<file path="src/rtl/div_pkg.sv">
// rtl/div_pkg.sv - shared constants for the Goldschmidt divider datapath
package div_pkg;

    // Datapath word width between divider iteration stages.
    localparam int DATA_W = 16;

    // Number of register stages between N/D refine iterations.
    localparam int STAGES = 3;

endpackage

</file>
<file path="src/rtl/pipe_stage.sv">
// rtl/pipe_stage.sv - one valid+data register slot of the elastic pipeline
module pipe_stage #(
    parameter int                WIDTH     = 16,
    parameter logic [WIDTH-1:0]  RESET_VAL = '0
) (
    input  logic             i_clk,
    input  logic             i_reset,
    input  logic             i_flush,
    input  logic             i_load,
    input  logic             i_valid,
    input  logic [WIDTH-1:0] i_data,
    output logic             o_valid,
    output logic [WIDTH-1:0] o_data
);

    logic             r_valid;
    logic [WIDTH-1:0] r_data;

    // Valid bit follows the upstream slot on every load; flush drops it.
    always_ff @(posedge i_clk) begin
        if (i_reset) begin
            r_valid <= 1'b0;
        end else if (i_flush) begin
            r_valid <= 1'b0;
        end else if (i_load) begin
            r_valid <= i_valid;
        end
    end

    // Data only moves with a real word, so bubbles leave the register untouched.
    always_ff @(posedge i_clk) begin
        if (i_reset) begin
            r_data <= RESET_VAL;
        end else if (!i_flush && i_load && i_valid) begin
            r_data <= i_data;
        end
    end

    assign o_valid = r_valid;
    assign o_data  = r_data;

endmodule

</file>
<file path="src/rtl/pipe_reg_elastic.sv">
// rtl/pipe_reg_elastic.sv - DEPTH-stage valid/ready pipeline register with occupancy
module pipe_reg_elastic
    import div_pkg::*;
#(
    parameter int               WIDTH     = DATA_W,
    parameter int               DEPTH     = STAGES,
    parameter logic [WIDTH-1:0] RESET_VAL = '0,
    localparam int              CW        = $clog2(DEPTH + 1)
) (
    input  logic             clk,
    input  logic             reset,
    input  logic             flush,
    input  logic [WIDTH-1:0] in_data,
    input  logic             in_valid,
    output logic             in_ready,
    output logic [WIDTH-1:0] out_data,
    output logic             out_valid,
    input  logic             out_ready,
    output logic [CW-1:0]    occupancy
);

    logic [DEPTH-1:0] w_valid;
    logic [WIDTH-1:0] w_data [DEPTH];
    logic [DEPTH:0]   w_rdy;
    logic             w_tail_full;
    logic             w_in_fire;
    logic             w_out_fire;
    logic [CW-1:0]    r_occ;

    // A stage may load when downstream accepts or some stage at/after it is a
    // bubble; computed as a running AND from the output end so no signal feeds itself.
    always_comb begin
        w_rdy        = '0;
        w_tail_full  = 1'b1;
        w_rdy[DEPTH] = out_ready;
        for (int i = DEPTH - 1; i >= 0; i--) begin
            w_tail_full = w_tail_full & w_valid[i];
            w_rdy[i]    = out_ready | ~w_tail_full;
        end
    end

    for (genvar g = 0; g < DEPTH; g++) begin : g_stage
        logic             w_src_valid;
        logic [WIDTH-1:0] w_src_data;

        if (g == 0) begin : g_first
            assign w_src_valid = in_valid;
            assign w_src_data  = in_data;
        end else begin : g_next
            assign w_src_valid = w_valid[g-1];
            assign w_src_data  = w_data[g-1];
        end

        pipe_stage #(
            .WIDTH     (WIDTH),
            .RESET_VAL (RESET_VAL)
        ) u_stage (
            .i_clk   (clk),
            .i_reset (reset),
            .i_flush (flush),
            .i_load  (w_rdy[g]),
            .i_valid (w_src_valid),
            .i_data  (w_src_data),
            .o_valid (w_valid[g]),
            .o_data  (w_data[g])
        );
    end

    assign in_ready   = w_rdy[0] & ~flush & ~reset;
    assign out_valid  = w_valid[DEPTH-1];
    assign out_data   = w_data[DEPTH-1];
    assign w_in_fire  = in_valid & in_ready;
    assign w_out_fire = out_valid & out_ready;

    // Occupancy tracks accepted minus retired words; flush/reset empty the pipe.
    always_ff @(posedge clk) begin
        if (reset || flush) begin
            r_occ <= '0;
        end else begin
            case ({w_in_fire, w_out_fire})
                2'b10:   r_occ <= r_occ + CW'(1);
                2'b01:   r_occ <= r_occ - CW'(1);
                default: r_occ <= r_occ;
            endcase
        end
    end

    assign occupancy = r_occ;

endmodule

</file>
<file path="config.mk">
export PLATFORM = asap7
export DESIGN_NAME = pipe_reg_elastic
export DESIGN_NICKNAME = d
export VERILOG_FILES = /design/src/rtl/div_pkg.sv /design/src/rtl/pipe_stage.sv /design/src/rtl/pipe_reg_elastic.sv
export SDC_FILE = /design/constraint.sdc
export NUM_CORES = 1
export LEC_CHECK = 0
export BUFFER_PORTS_ARGS = -buffer_cell BUFx3_ASAP7_75t_R
export CAP_MARGIN = 15
export CORE_MARGIN = 1
export CORE_UTILIZATION = 55
export CORNER = BC
export CTS_BUF_LIST = BUFx8_ASAP7_75t_R
export CTS_CLUSTER_SIZE = 14
export DETAILED_ROUTE_END_ITERATION = 8
export PLACE_DENSITY = 0.8
export SYNTH_ARGS = -nofsm -noshare
export SYNTH_HDL_FRONTEND = slang
export SYNTH_HIERARCHICAL = 1
export SYNTH_MINIMUM_KEEP_SIZE = 0
export SYNTH_SLANG_ARGS = --single-unit
</file>
<file path="constraint.sdc">
# times in ps, capacitances in fF
create_clock -name clk -period 310 [get_ports clk]
set_clock_uncertainty 15 [all_clocks]
set_input_delay 31 -clock clk [delete_from_list [all_inputs] [get_ports clk]]
set_output_delay 31 -clock clk [all_outputs]
set_load 2 [all_outputs]
</file>
# Word-level counts from Yosys, hierarchy flattened
# Cells that the tools add are included.
# word_totals
ff_bits	53
out_inout_bits	20
# op_classes
add_sub_neg	2
eq_ne	2
muxes	1
bitwise	14
reduce_logical	10
# op_table
op	count
bitwise AND 1 bit	6
logical AND 1 bit	6
inverter 1 bit	5
case mux 2 bit (2 select lines)	1
OR 1 bit	3
adder 2 x 1 -> 2 bit (second input constant)	1
== test 2 x 1 -> 1 bit (second input constant)	1
== test 2 bit (second input constant)	1
nonzero test 2 bit	1
OR reduction 2 bit	1
subtractor 2 x 1 -> 2 bit (second input constant)	1
logical NOT 1 bit	1
logical OR 1 bit	1

# Longest topological paths before layout
# Gate-level depths: netlist of the first run.
# depth
depth_word	9
depth_mapped	8

# By module
# Netlist of the first run, hierarchy kept.
# modules_own_cells
module	instances	cells_each	area_per_inst_um2
pipe_stage	3	79	10.498
pipe_reg_elastic	1	29	3.412

# Worst setup path after synthesis of the first run
# No wires, ideal clock.
# synth_timing
path_type	reg2reg
start	register g_stage[2].u_stage.r_valid
end	register g_stage[0].u_stage.r_data[1]
setup_ps	10.1
arrival_time_ps	185.3
required_time_ps	284.9
path_slack_ps	99.6
path_stages_with_launch	9
n_path_buf	2
synth_period_minus_slack_ps	210.4
path_cell_list	DFFHQNx1 -> INVx1 -> INVx3 -> OR3x1 -> BUFx6f -> NAND2x2 -> NOR2x2 -> BUFx3 -> OA211x2
# synth_between
elab_chain_len	6
# synth_rtl
item	line_no	rtl
start: declaration	pipe_stage.sv:16	logic r_valid;
start signal: assignment	pipe_stage.sv:26	r_valid <= i_valid;
bitwise AND 1 bit (2 in series)	pipe_reg_elastic.sv:37	w_tail_full = w_tail_full & w_valid[i];
inverter 1 bit	pipe_reg_elastic.sv:38	w_rdy[i] = out_ready | ~w_tail_full;
OR 1 bit	pipe_reg_elastic.sv:38	
net w_rdy[0]	pipe_reg_elastic.sv:24	logic [DEPTH:0] w_rdy;
logical AND 1 bit (2 in series)	pipe_stage.sv:34	end else if (!i_flush && i_load && i_valid) begin
end signal: assignment	pipe_stage.sv:35	r_data <= i_data;
end: declaration	pipe_stage.sv:17	logic [WIDTH-1:0] r_data;
# The timed path passes the listed nets, and every way through them passes these cells.
# A chain may end at the register's enable or synchronous reset.

# Worst setup path in the final report of the first run
# layout_timing
start	register g_stage[2].u_stage.r_valid
end	register g_stage[0].u_stage.r_data[15]
# layout_between
elab_chain_len	6
# layout_rtl
item	line_no
bitwise AND 1 bit (2 in series)	pipe_reg_elastic.sv:37
inverter 1 bit	pipe_reg_elastic.sv:38
OR 1 bit	pipe_reg_elastic.sv:38
logical AND 1 bit (2 in series)	pipe_stage.sv:34
# No other way between the ends.

==> reports/results.txt, run 1 <==
Worst-margin pin slew = 109.9 ps
Number of synthesized register bits = 53
H-tree depth = 2
Die H = 9.966 µm
Initial Util = 56.16%
Global Route Usage Sum = 6.433%
Antenna viol nets, final = 0
Multi-input gate area = 14.84 µm²
Drt drc = 0
Dpl hpwl = 369.4 µm
Synth Warn # = 35
Worst Setup SP = g_stage[2].u_stage/o_valid
RSZ-0062 raised after global routing = false
Core Region = 62.15 µm²
Critical R2R Launch = g_stage[2].u_stage/o_valid
Register area = 15.45 µm²
Final Hold Slack = 6.250 ps
Slew margin rel. = 65.65%
Synth Instances = 266
CP bufs+invs = 2
Fin crit share = 77.22%
Worst Setup Path Type = reg -> reg
CP Depth = 6
Routed WL = 495 µm
VDD IR max = 3896 µV
GRT overflow = 0
Hold Crit Class = in -> reg
Die area = 99.32 µm²
Root Driver = BUFx8
Reg2reg end = g_stage[0].u_stage/o_data[15]
Row count = 29
Finished Cell Area = 39.48 µm²
Async SR Flop Fraction = 0%
Hold Crit Depth = 3
Post-synth top area share = 44.28%
Crit. End Element = flip-flop
Die width = 9.966 µm
Post-synth net total = 287
Diodes inserted = 0
FF-to-FF setup slack = 71 ps
DR iter-0 viols = 31
Largest net degree at the start of global routing = 57
P per Cell Area = 12370 mW/mm²
CP required = 330 ps
Leading cell type in the layout, fill and taps excluded = INVx1
Hold Violations, Final = 0
Fill cells = 316
Gp weighted congestion = 0.5088
Ratio of cells with drive above 1 in the final layout = 44.63%
Crit-path max FO = 18
Arrival @ worst endpoint = 260 ps
Worst-path clk slew = 14 ps
Highest Clock Rate = 4.177 GHz
Drt first pass iters = 3
Fin Setup TNS = 0 ps
First-pass GRT wire length = 844 µm
Max-slew violations = 0
Area after DPL = 38.36 µm²
Mean post-synth cell area = 0.1312 µm²
Post-Syn Area = 34.91 µm²
Leak = 28.06 nW
Minimum clock period = 239.4 ps
CTS Buf Count = 5
WL/cell = 1.390 µm
CP peak stage delay = 40 ps
Yosys cell types = 28
Status = finished, final reports clean
Vias = 2179
Post-DR vias/cell = 6.121
Top Family by Delay on Critical Path = simple AND/OR/NAND/NOR gates
CTS Sinks = 53
Largest area contributor in the netlist = DFFHQNx1
Worst R2R Path Depth = 6
P&R area growth vs syn = 13.11%
Post-synth top flop = DFFHQNx1
TritonCTS clock tree = built
Worst-Skew Late Latency = 37 ps
Cells along the critical path = INVx1 -> INVx3 -> OR3x1 -> NAND2x2 -> NOR2x2 -> OA211x2
Final #Nets = 318
Port bufs = 40
Startpoint Class = flip-flop
Vias in the first global route = 1953
Final setup fails = 0
Io pins = 41
Max clock buf depth = 2
Seq/Total Area, Yosys = 44.28%
CP max-delay cell = DFFHQNx1
Critical path endpoint = g_stage[0].u_stage/o_data[15]
Max-cap violations = 0
Most frequent cells in the layout = 66 x INVx1, 53 x DFFHQNx1, 45 x OA211x2
Top cells by area, synth = DFFHQNx1 44%, OA211x2 15%, INVx1 8.0%
==> state kept, by name (all words and copies together), names as in the netlist <==
| register | cells |
|---|---|
| g_stage.u_stage/o_data | 48 |
| occupancy | 2 |
| g_stage.u_stage/o_valid | 3 |
==> Yosys cell counts (3+ instances only) <==
cell type,number
INVx1,64
DFFHQNx1,53
OA211x2,45
OR3x1,26
OR3x4,21
BUFx3,9
OAI21x1,6
BUFx6f,5
AND3x1,4
NAND2x2,4
BUFx2,3
NOR2x2,3
OR2x2,3
OR4x2,3
==> repair_timing <==
item / in CTS / in global routing
hold buffers: 1 / 0
resized for setup: 0 / 0
setup buffers: 0 / 0
hold endpoints to repair: 1 / 0
==> worst min-delay path by stage <==
| stage | startpoint | endpoint | slack [ps] |
|---|---|---|---|
| after floorplan | reset | g_stage[0].u_stage/o_data[10] | 22 |
| after global placement | g_stage[1].u_stage/o_valid | g_stage[1].u_stage/o_valid | 32 |
| after detailed placement | g_stage[2].u_stage/o_valid | g_stage[2].u_stage/o_valid | 32 |
| after CTS | reset | g_stage[1].u_stage/o_data[10] | 4 |
| after global routing | reset | g_stage[2].u_stage/o_data[10] | 6 |
| final | reset | g_stage[1].u_stage/o_data[10] | 6 |
==> report_power, final <==
| part | internal, mW | total, mW | leakage (nW) | switching (mW) |
|---|---|---|---|---|
| clock | 0.0770 | 0.159 | 0.859 | 0.0825 |
| combinational | 0.0288 | 0.0563 | 18.5 | 0.0275 |
| sequential | 0.270 | 0.273 | 8.67 | 0.00308 |
| total | 0.375 | 0.489 | 28.1 | 0.113 |
==> through the flow <==
stage	setup WS, ps	utilization, %	instances	power [mW]
detailed placement	68.85	61.72	347	0.3373
global route	62.83	63.52	356	0.5000
floorplan	99.63	-	266	0.3271
global placement	73.65	61.72	347	0.3365
CTS	73.68	63.52	356	0.4904
finish	70.62	63.52	356	0.4885
==> cell families after synthesis <==
kind of cell           after synthesis  synth area share (%)
buffers and inverters               82                 13.20
flip-flops                          53                 44.28
AND/OR/NAND/NOR                     75                 23.39
XOR/XNOR                             1                0.4595
AO/OA/AOI/OAI                       55                 18.67
==> layer usage <==
metal  global-route usage (%)  wire [µm]
M7                          0          0
M6                          0          0
M5                      2.399         19
M4                      2.588         41
M3                      11.43        219
M2                      15.20        214
==> area by class of cell <==
cell class / count / share of cell area [%]
clock buffers: 5 / 2.216
flip-flops and latches: 53 / 39.14
repair buffers: 41 / 9.047
well taps: 58 / 4.284
clock inverters: 3 / 0.4431
inverters: 65 / 7.275
multi-input cells: 131 / 37.59
==> worst reg2reg max path, delay by kind of cell, from the launching register on <==
family | cells | stage delay, ps
AND/OR/NAND/NOR | 3 | 112
flip-flops | 1 | 40
AO/OA/AOI/OAI | 1 | 36
buffers and inverters | 2 | 35
Note: power is estimated with default switching activity, not from simulation.
==> run 2: changes to the inputs <==
CORE_UTILIZATION = 53   (was 55)
clock period = 190 ps   (was 310 ps; I/O delays follow)
==> reports/results.txt, run 2 (synthesis gave the netlist of run 1 again) <==
Status = finished, violations left (was finished, final reports clean)
Failing checks = setup timing
Number of placed cells counting well taps = 362 (was 347)
Dpl hpwl = 404.5 µm (was 369.4 µm)
Diodes inserted = 0 (unchanged)
Hold endpoint = g_stage[0].u_stage/o_data[4] (was g_stage[1].u_stage/o_data[10])
Die H = 10.12 µm (was 9.966 µm)
DR iter-0 viols = 54 (was 31)
Routed M3 length = 284 µm (was 219 µm)
Row count = 29 (unchanged)
Post-Layout Cell Count = 392 (was 356)
Die area = 102.3 µm² (was 99.32 µm²)
Worst R2R Path Depth = 8 (was 6)
Startpoint Class = flip-flop (unchanged)
Ratio of cells with drive above 1 in the final layout = 52.40% (was 44.63%)
FF-to-FF setup slack = -9 ps (was 71 ps)
CTS Sinks = 53 (unchanged)
Max layer used = M5 (unchanged)
CTS Buf Count = 5 (unchanged)
TritonCTS clock tree = built (unchanged)
Antenna viol nets, final = 0 (unchanged)
Drt drc = 0 (unchanged)
Arrival @ worst endpoint = 170 ps (was 260 ps)
Min-delay src = in_data[4] (was reset)
Register area = 15.45 µm² (unchanged)
Max-cap violations = 0 (unchanged)
Leading cell type in the layout, fill and taps excluded = BUFx3 (was INVx1)
Vias = 2446 (was 2179)
Hold Crit Class = in -> reg (unchanged)
Final #Nets = 354 (was 318)
Fin crit share = 107.2%
Vias in the first global route = 2153 (was 1953)
Worst-margin pin slew = 61.71 ps (was 109.9 ps)
Leak = 33.03 nW (was 28.06 nW)
Most frequent cells in the layout = 63 x BUFx3, 60 x INVx1, 53 x DFFHQNx1 (was 66 x INVx1, 53 x DFFHQNx1, 45 x OA211x2)
Post-DR vias/cell = 6.240 (was 6.121)
Initial Util = 55.40% (was 56.16%)
Global Route Usage Sum = 6.750% (was 6.433%)
M4 wire len = 57 µm (was 41 µm)
Gp weighted congestion = 0.5139 (was 0.5088)
WL M2 = 227 µm (was 214 µm)
Core Region = 63.00 µm² (was 62.15 µm²)
WL/cell = 1.503 µm (was 1.390 µm)
Reg2reg end = g_stage[1].u_stage/o_data[0] (was g_stage[0].u_stage/o_data[15])
Multi-input gate area = 15.24 µm² (was 14.84 µm²)
Routed WL = 589 µm (was 495 µm)
Final setup fails = 27 (was 0)
Final Hold Slack = 0.8911 ps (was 6.250 ps)
CP required = 156 ps (was 330 ps)
Hold Crit Depth = 3 (unchanged)
GRT overflow = 0 (unchanged)
Post-place setup slack = -5.656 ps (was 68.85 ps)
Worst Setup Path Type = reg -> out (was reg -> reg)
Max clock buf depth = 2 (unchanged)
Fin Setup TNS = -105.5 ps (was 0 ps)
Largest net degree at the start of global routing = 26 (was 57)
Max-slew violations = 0 (unchanged)
Highest Clock Rate = 4.909 GHz
P&R area growth vs syn = 24.64% (was 13.11%)
First-pass GRT wire length = 905 µm (was 844 µm)
Worst-path clk slew = 15 ps (was 14 ps)
H-tree depth = 2 (unchanged)
Hold Violations, Final = 0 (unchanged)
Port bufs = 40 (unchanged)
Minimum clock period = 203.7 ps
Slew margin rel. = 80.71% (was 65.65%)
Final WS setup = -13.71 ps (was 70.62 ps)
Io pins = 41 (unchanged)
P per Cell Area = 19280 mW/mm² (was 12370 mW/mm²)
Die width = 10.12 µm (was 9.966 µm)
Critical R2R Launch = g_stage[1].u_stage/o_valid (was g_stage[2].u_stage/o_valid)
Fill cells = 317 (was 316)
RSZ-0062 raised after global routing = true (was false)
Max reg flops = 48 (unchanged)
VDD IR max = 7217 µV (was 3896 µV)
Worst-Skew Late Latency = 38 ps (was 37 ps)
Root Driver = BUFx8 (unchanged)
Drt first pass iters = 4 (was 3)
Crit. End Element = primary output (was flip-flop)
Crit-path max FO = 2 (was 18)
## run 2: cell types whose count changed in the layout (fill, tap and decap cells not counted), sizes merged
cell / previous run / this run
BUF: 46 / 79
CKINVDC: 0 / 1
INV: 68 / 67
NAND2: 5 / 7
NOR2: 5 / 6
## run 2: worst max-delay path by stage
stage                                          start                             to
after floorplan           g_stage[2].u_stage/o_valid   g_stage[0].u_stage/o_data[1]
after global placement    g_stage[1].u_stage/o_valid  g_stage[0].u_stage/o_data[13]
after detailed placement  g_stage[1].u_stage/o_valid  g_stage[0].u_stage/o_data[13]
after CTS                 g_stage[2].u_stage/o_valid                       in_ready
after global routing      g_stage[0].u_stage/o_valid                       in_ready
final                     g_stage[0].u_stage/o_valid                       in_ready
## run 2: where the power goes
group	switching (mW)	internal, mW
registers	0.00510	0.439
clock network	0.154	0.133
logic	0.0502	0.0573
total	0.209	0.630
## run 2: area by class of cell
class	count	share of cell area (%)
sequential	53	35.52
multi-input combinational	134	35.02
clock inverter	3	1.206
timing repair buffer	74	15.62
tap	58	3.887
clock buffer	5	2.011
inverter	65	6.736
## run 2: stage by stage
stage,area (µm²),total power [mW],utilization [%]
2_1_floorplan,35.12,0.5346,-
3_3_place_gp,39.89,0.5544,63.32
3_5_place_dp,39.89,0.5555,63.32
4_1_cts,41.95,0.8340,66.58
5_1_grt,43.51,0.8576,69.06
6_report,43.51,0.8389,69.06
## run 2: worst max-delay path, stage by stage, from the launching register on
cell      delay (ps)
DFFHQNx1          42
INVx2             12
NAND2x2            7
OR3x1             24
BUFx3             16
NAND2x1            8
INVx1              6
BUFx3             14
## run 2: timing repair
| action | 4_1_cts | 5_1_grt |
|---|---|---|
| hold endpoints to repair | 4 | 0 |
| hold buffers | 4 | 0 |
| endpoints found under the setup margin | 3 | 42 |
| pin swaps | 30 | 14 |
| setup buffers | 4 | 9 |
| resized for setup | 1 | 8 |
| gates cloned | 0 | 5 |
## run 2: per-layer routing
layer | GRT usage [%] | vias to the layer above
M7 | 0 | -
M6 | 0 | 0
M5 | 2.536 | 0
M4 | 2.271 | 22
M3 | 12.73 | 135
M2 | 15.47 | 1268
M1 | - | 1021
==> run 3: changes to the inputs <==
==> constraint.sdc (replaced) <==
# times in ps, capacitances in fF
create_clock -name clk -period 190 [get_ports clk]
set_clock_uncertainty 15 [all_clocks]
set_input_delay 9.5 -clock clk [delete_from_list [all_inputs] [get_ports clk]]
set_output_delay 9.5 -clock clk [all_outputs]
set_load 2 [all_outputs]
==> reports/results.txt, run 3 (synthesis gave the netlist of run 1 again) <==
Status = finished, violations left (unchanged)
Failing checks = setup timing (unchanged)
H-tree depth = 2 (unchanged)
CP required = 166 ps (was 156 ps)
Drt drc = 0 (unchanged)
Initial Util = 55.40% (unchanged)
TritonCTS clock tree = built (unchanged)
Crit. End Element = primary output (unchanged)
Vias in the first global route = 2226 (was 2153)
Drt first pass iters = 2 (was 4)
DR iter-0 viols = 32 (was 54)
Max-slew violations = 0 (unchanged)
Die H = 10.12 µm (unchanged)
Arrival @ worst endpoint = 174 ps (was 170 ps)
CTS Buf Count = 5 (unchanged)
Max-cap violations = 0 (unchanged)
Startpoint Class = flip-flop (unchanged)
Fin Setup TNS = -13.35 ps (was -105.5 ps)
GRT overflow = 0 (unchanged)
CTS Sinks = 53 (unchanged)
Die width = 10.12 µm (unchanged)
Leading cell type in the layout, fill and taps excluded = INVx1 (was BUFx3)
Hold Crit Class = in -> reg (unchanged)
Worst-path clk slew = 14 ps (was 15 ps)
Die area = 102.3 µm² (unchanged)
Gp weighted congestion = 0.5216 (was 0.5139)
Io pins = 41 (unchanged)
Highest Clock Rate = 5.042 GHz (was 4.909 GHz)
Largest net degree at the start of global routing = 26 (unchanged)
Dpl hpwl = 395.5 µm (was 404.5 µm)
VDD IR max = 6299 µV (was 7217 µV)
Minimum clock period = 198.3 ps (was 203.7 ps)
Core Region = 63.00 µm² (unchanged)
Root Driver = BUFx8 (unchanged)
Max clock buf depth = 2 (unchanged)
Final core occ = 68.64% (was 69.06%)
Routed WL = 549 µm (was 589 µm)
Global Route Usage Sum = 6.893% (was 6.750%)
Post-place setup slack = -5.986 ps (was -5.656 ps)
First-pass GRT wire length = 937 µm (was 905 µm)
Post-Layout Cell Count = 399 (was 392)
Max reg flops = 48 (unchanged)
Final #Nets = 361 (was 354)
WL M2 = 226 µm (was 227 µm)
Crit-path max FO = 4 (was 2)
Final WS setup = -8.349 ps (was -13.71 ps)
Fin crit share = 104.4% (was 107.2%)
Antenna viol nets, final = 0 (unchanged)
Port bufs = 40 (unchanged)
WL/cell = 1.376 µm (was 1.503 µm)
Row count = 29 (unchanged)
P&R area growth vs syn = 23.89% (was 24.64%)
Worst Setup Path Type = reg -> out (unchanged)
Leak = 32.07 nW (was 33.03 nW)
Post-DR vias/cell = 6.063 (was 6.240)
Max layer used = M5 (unchanged)
Hold Violations, Final = 0 (unchanged)
Slew margin rel. = 80.61% (was 80.71%)
Worst-Skew Late Latency = 37 ps (was 38 ps)
Diodes inserted = 0 (unchanged)
P per Cell Area = 19040 mW/mm² (was 19280 mW/mm²)
Final Hold Slack = 2.468 ps (was 0.8911 ps)
RSZ-0062 raised after global routing = true (unchanged)
Final setup fails = 4 (was 27)
Number of placed cells counting well taps = 362 (unchanged)
M4 wire len = 44 µm (was 57 µm)
Ratio of cells with drive above 1 in the final layout = 52.79% (was 52.40%)
Vias = 2419 (was 2446)
Worst-margin pin slew = 62.05 ps (was 61.71 ps)
Routed M3 length = 255 µm (was 284 µm)
Most frequent cells in the layout = 62 x INVx1, 57 x BUFx3, 53 x DFFHQNx1 (was 63 x BUFx3, 60 x INVx1, 53 x DFFHQNx1)
[run 3: through the flow]
| stage | instance area, µm² | power, mW |
|---|---|---|
| 2_1_floorplan | 35.12 | 0.5346 |
| 3_3_place_gp | 39.89 | 0.5543 |
| 3_5_place_dp | 39.89 | 0.5554 |
| 4_1_cts | 42.75 | 0.8219 |
| 5_1_grt | 43.24 | 0.8410 |
| 6_report | 43.24 | 0.8232 |
[run 3: per-layer routing]
layer	up-vias	track usage, %
M7	-	0
M6	0	0
M5	0	2.451
M4	23	2.393
M3	101	12.73
M2	1263	16.18
M1	1032	-
[run 3: critical path, stage by stage, from the launching register on]
cell      delay [ps]
DFFHQNx1          42
INVx2             12
INVx3              7
OR3x1             28
BUFx3             18
NAND2x1            9
INVx1              7
BUFx3             14
[run 3: final timing paths]
kind	startpoint	end	slack [ps]	cells after the start
setup reg to reg	g_stage[1].u_stage/o_valid	g_stage[0].u_stage/o_data[13]	-2	7
hold / removal	in_data[3]	g_stage[0].u_stage/o_data[3]	2	4
hold reg to reg	g_stage[0].u_stage/o_data[10]	g_stage[0].u_stage/o_data[10]	33	2
setup / recovery	g_stage[2].u_stage/o_valid	in_ready	-8	7
[run 3: final cells by class]
| cell class | count | area (µm²) |
|---|---|---|
| Multi-Input combinational cell | 131 | 14.84 |
| Clock inverter | 3 | 0.2187 |
| Fill cell | 331 | 19.76 |
| Inverter | 65 | 2.916 |
| Timing Repair Buffer | 84 | 7.246 |
| Sequential cell | 53 | 15.45 |
| Clock buffer | 5 | 0.8748 |
| Tap cell | 58 | 1.691 |
[run 3: power by group]
| part | total (mW) | internal [mW] | switching [mW] | leakage, nW |
|---|---|---|---|---|
| Clock | 0.268 | 0.128 | 0.141 | 0.908 |
| Sequential | 0.445 | 0.440 | 0.00502 | 8.67 |
| Combinational | 0.110 | 0.0604 | 0.0500 | 22.5 |
[run 3: timing repair]
item	CTS	global route
setup buffers	1	5
gates resized for setup	0	2
setup endpoints to repair	11	42
hold buffers	23	0
endpoints found under the hold margin	23	0
cloned	0	0
pin swaps	6	11
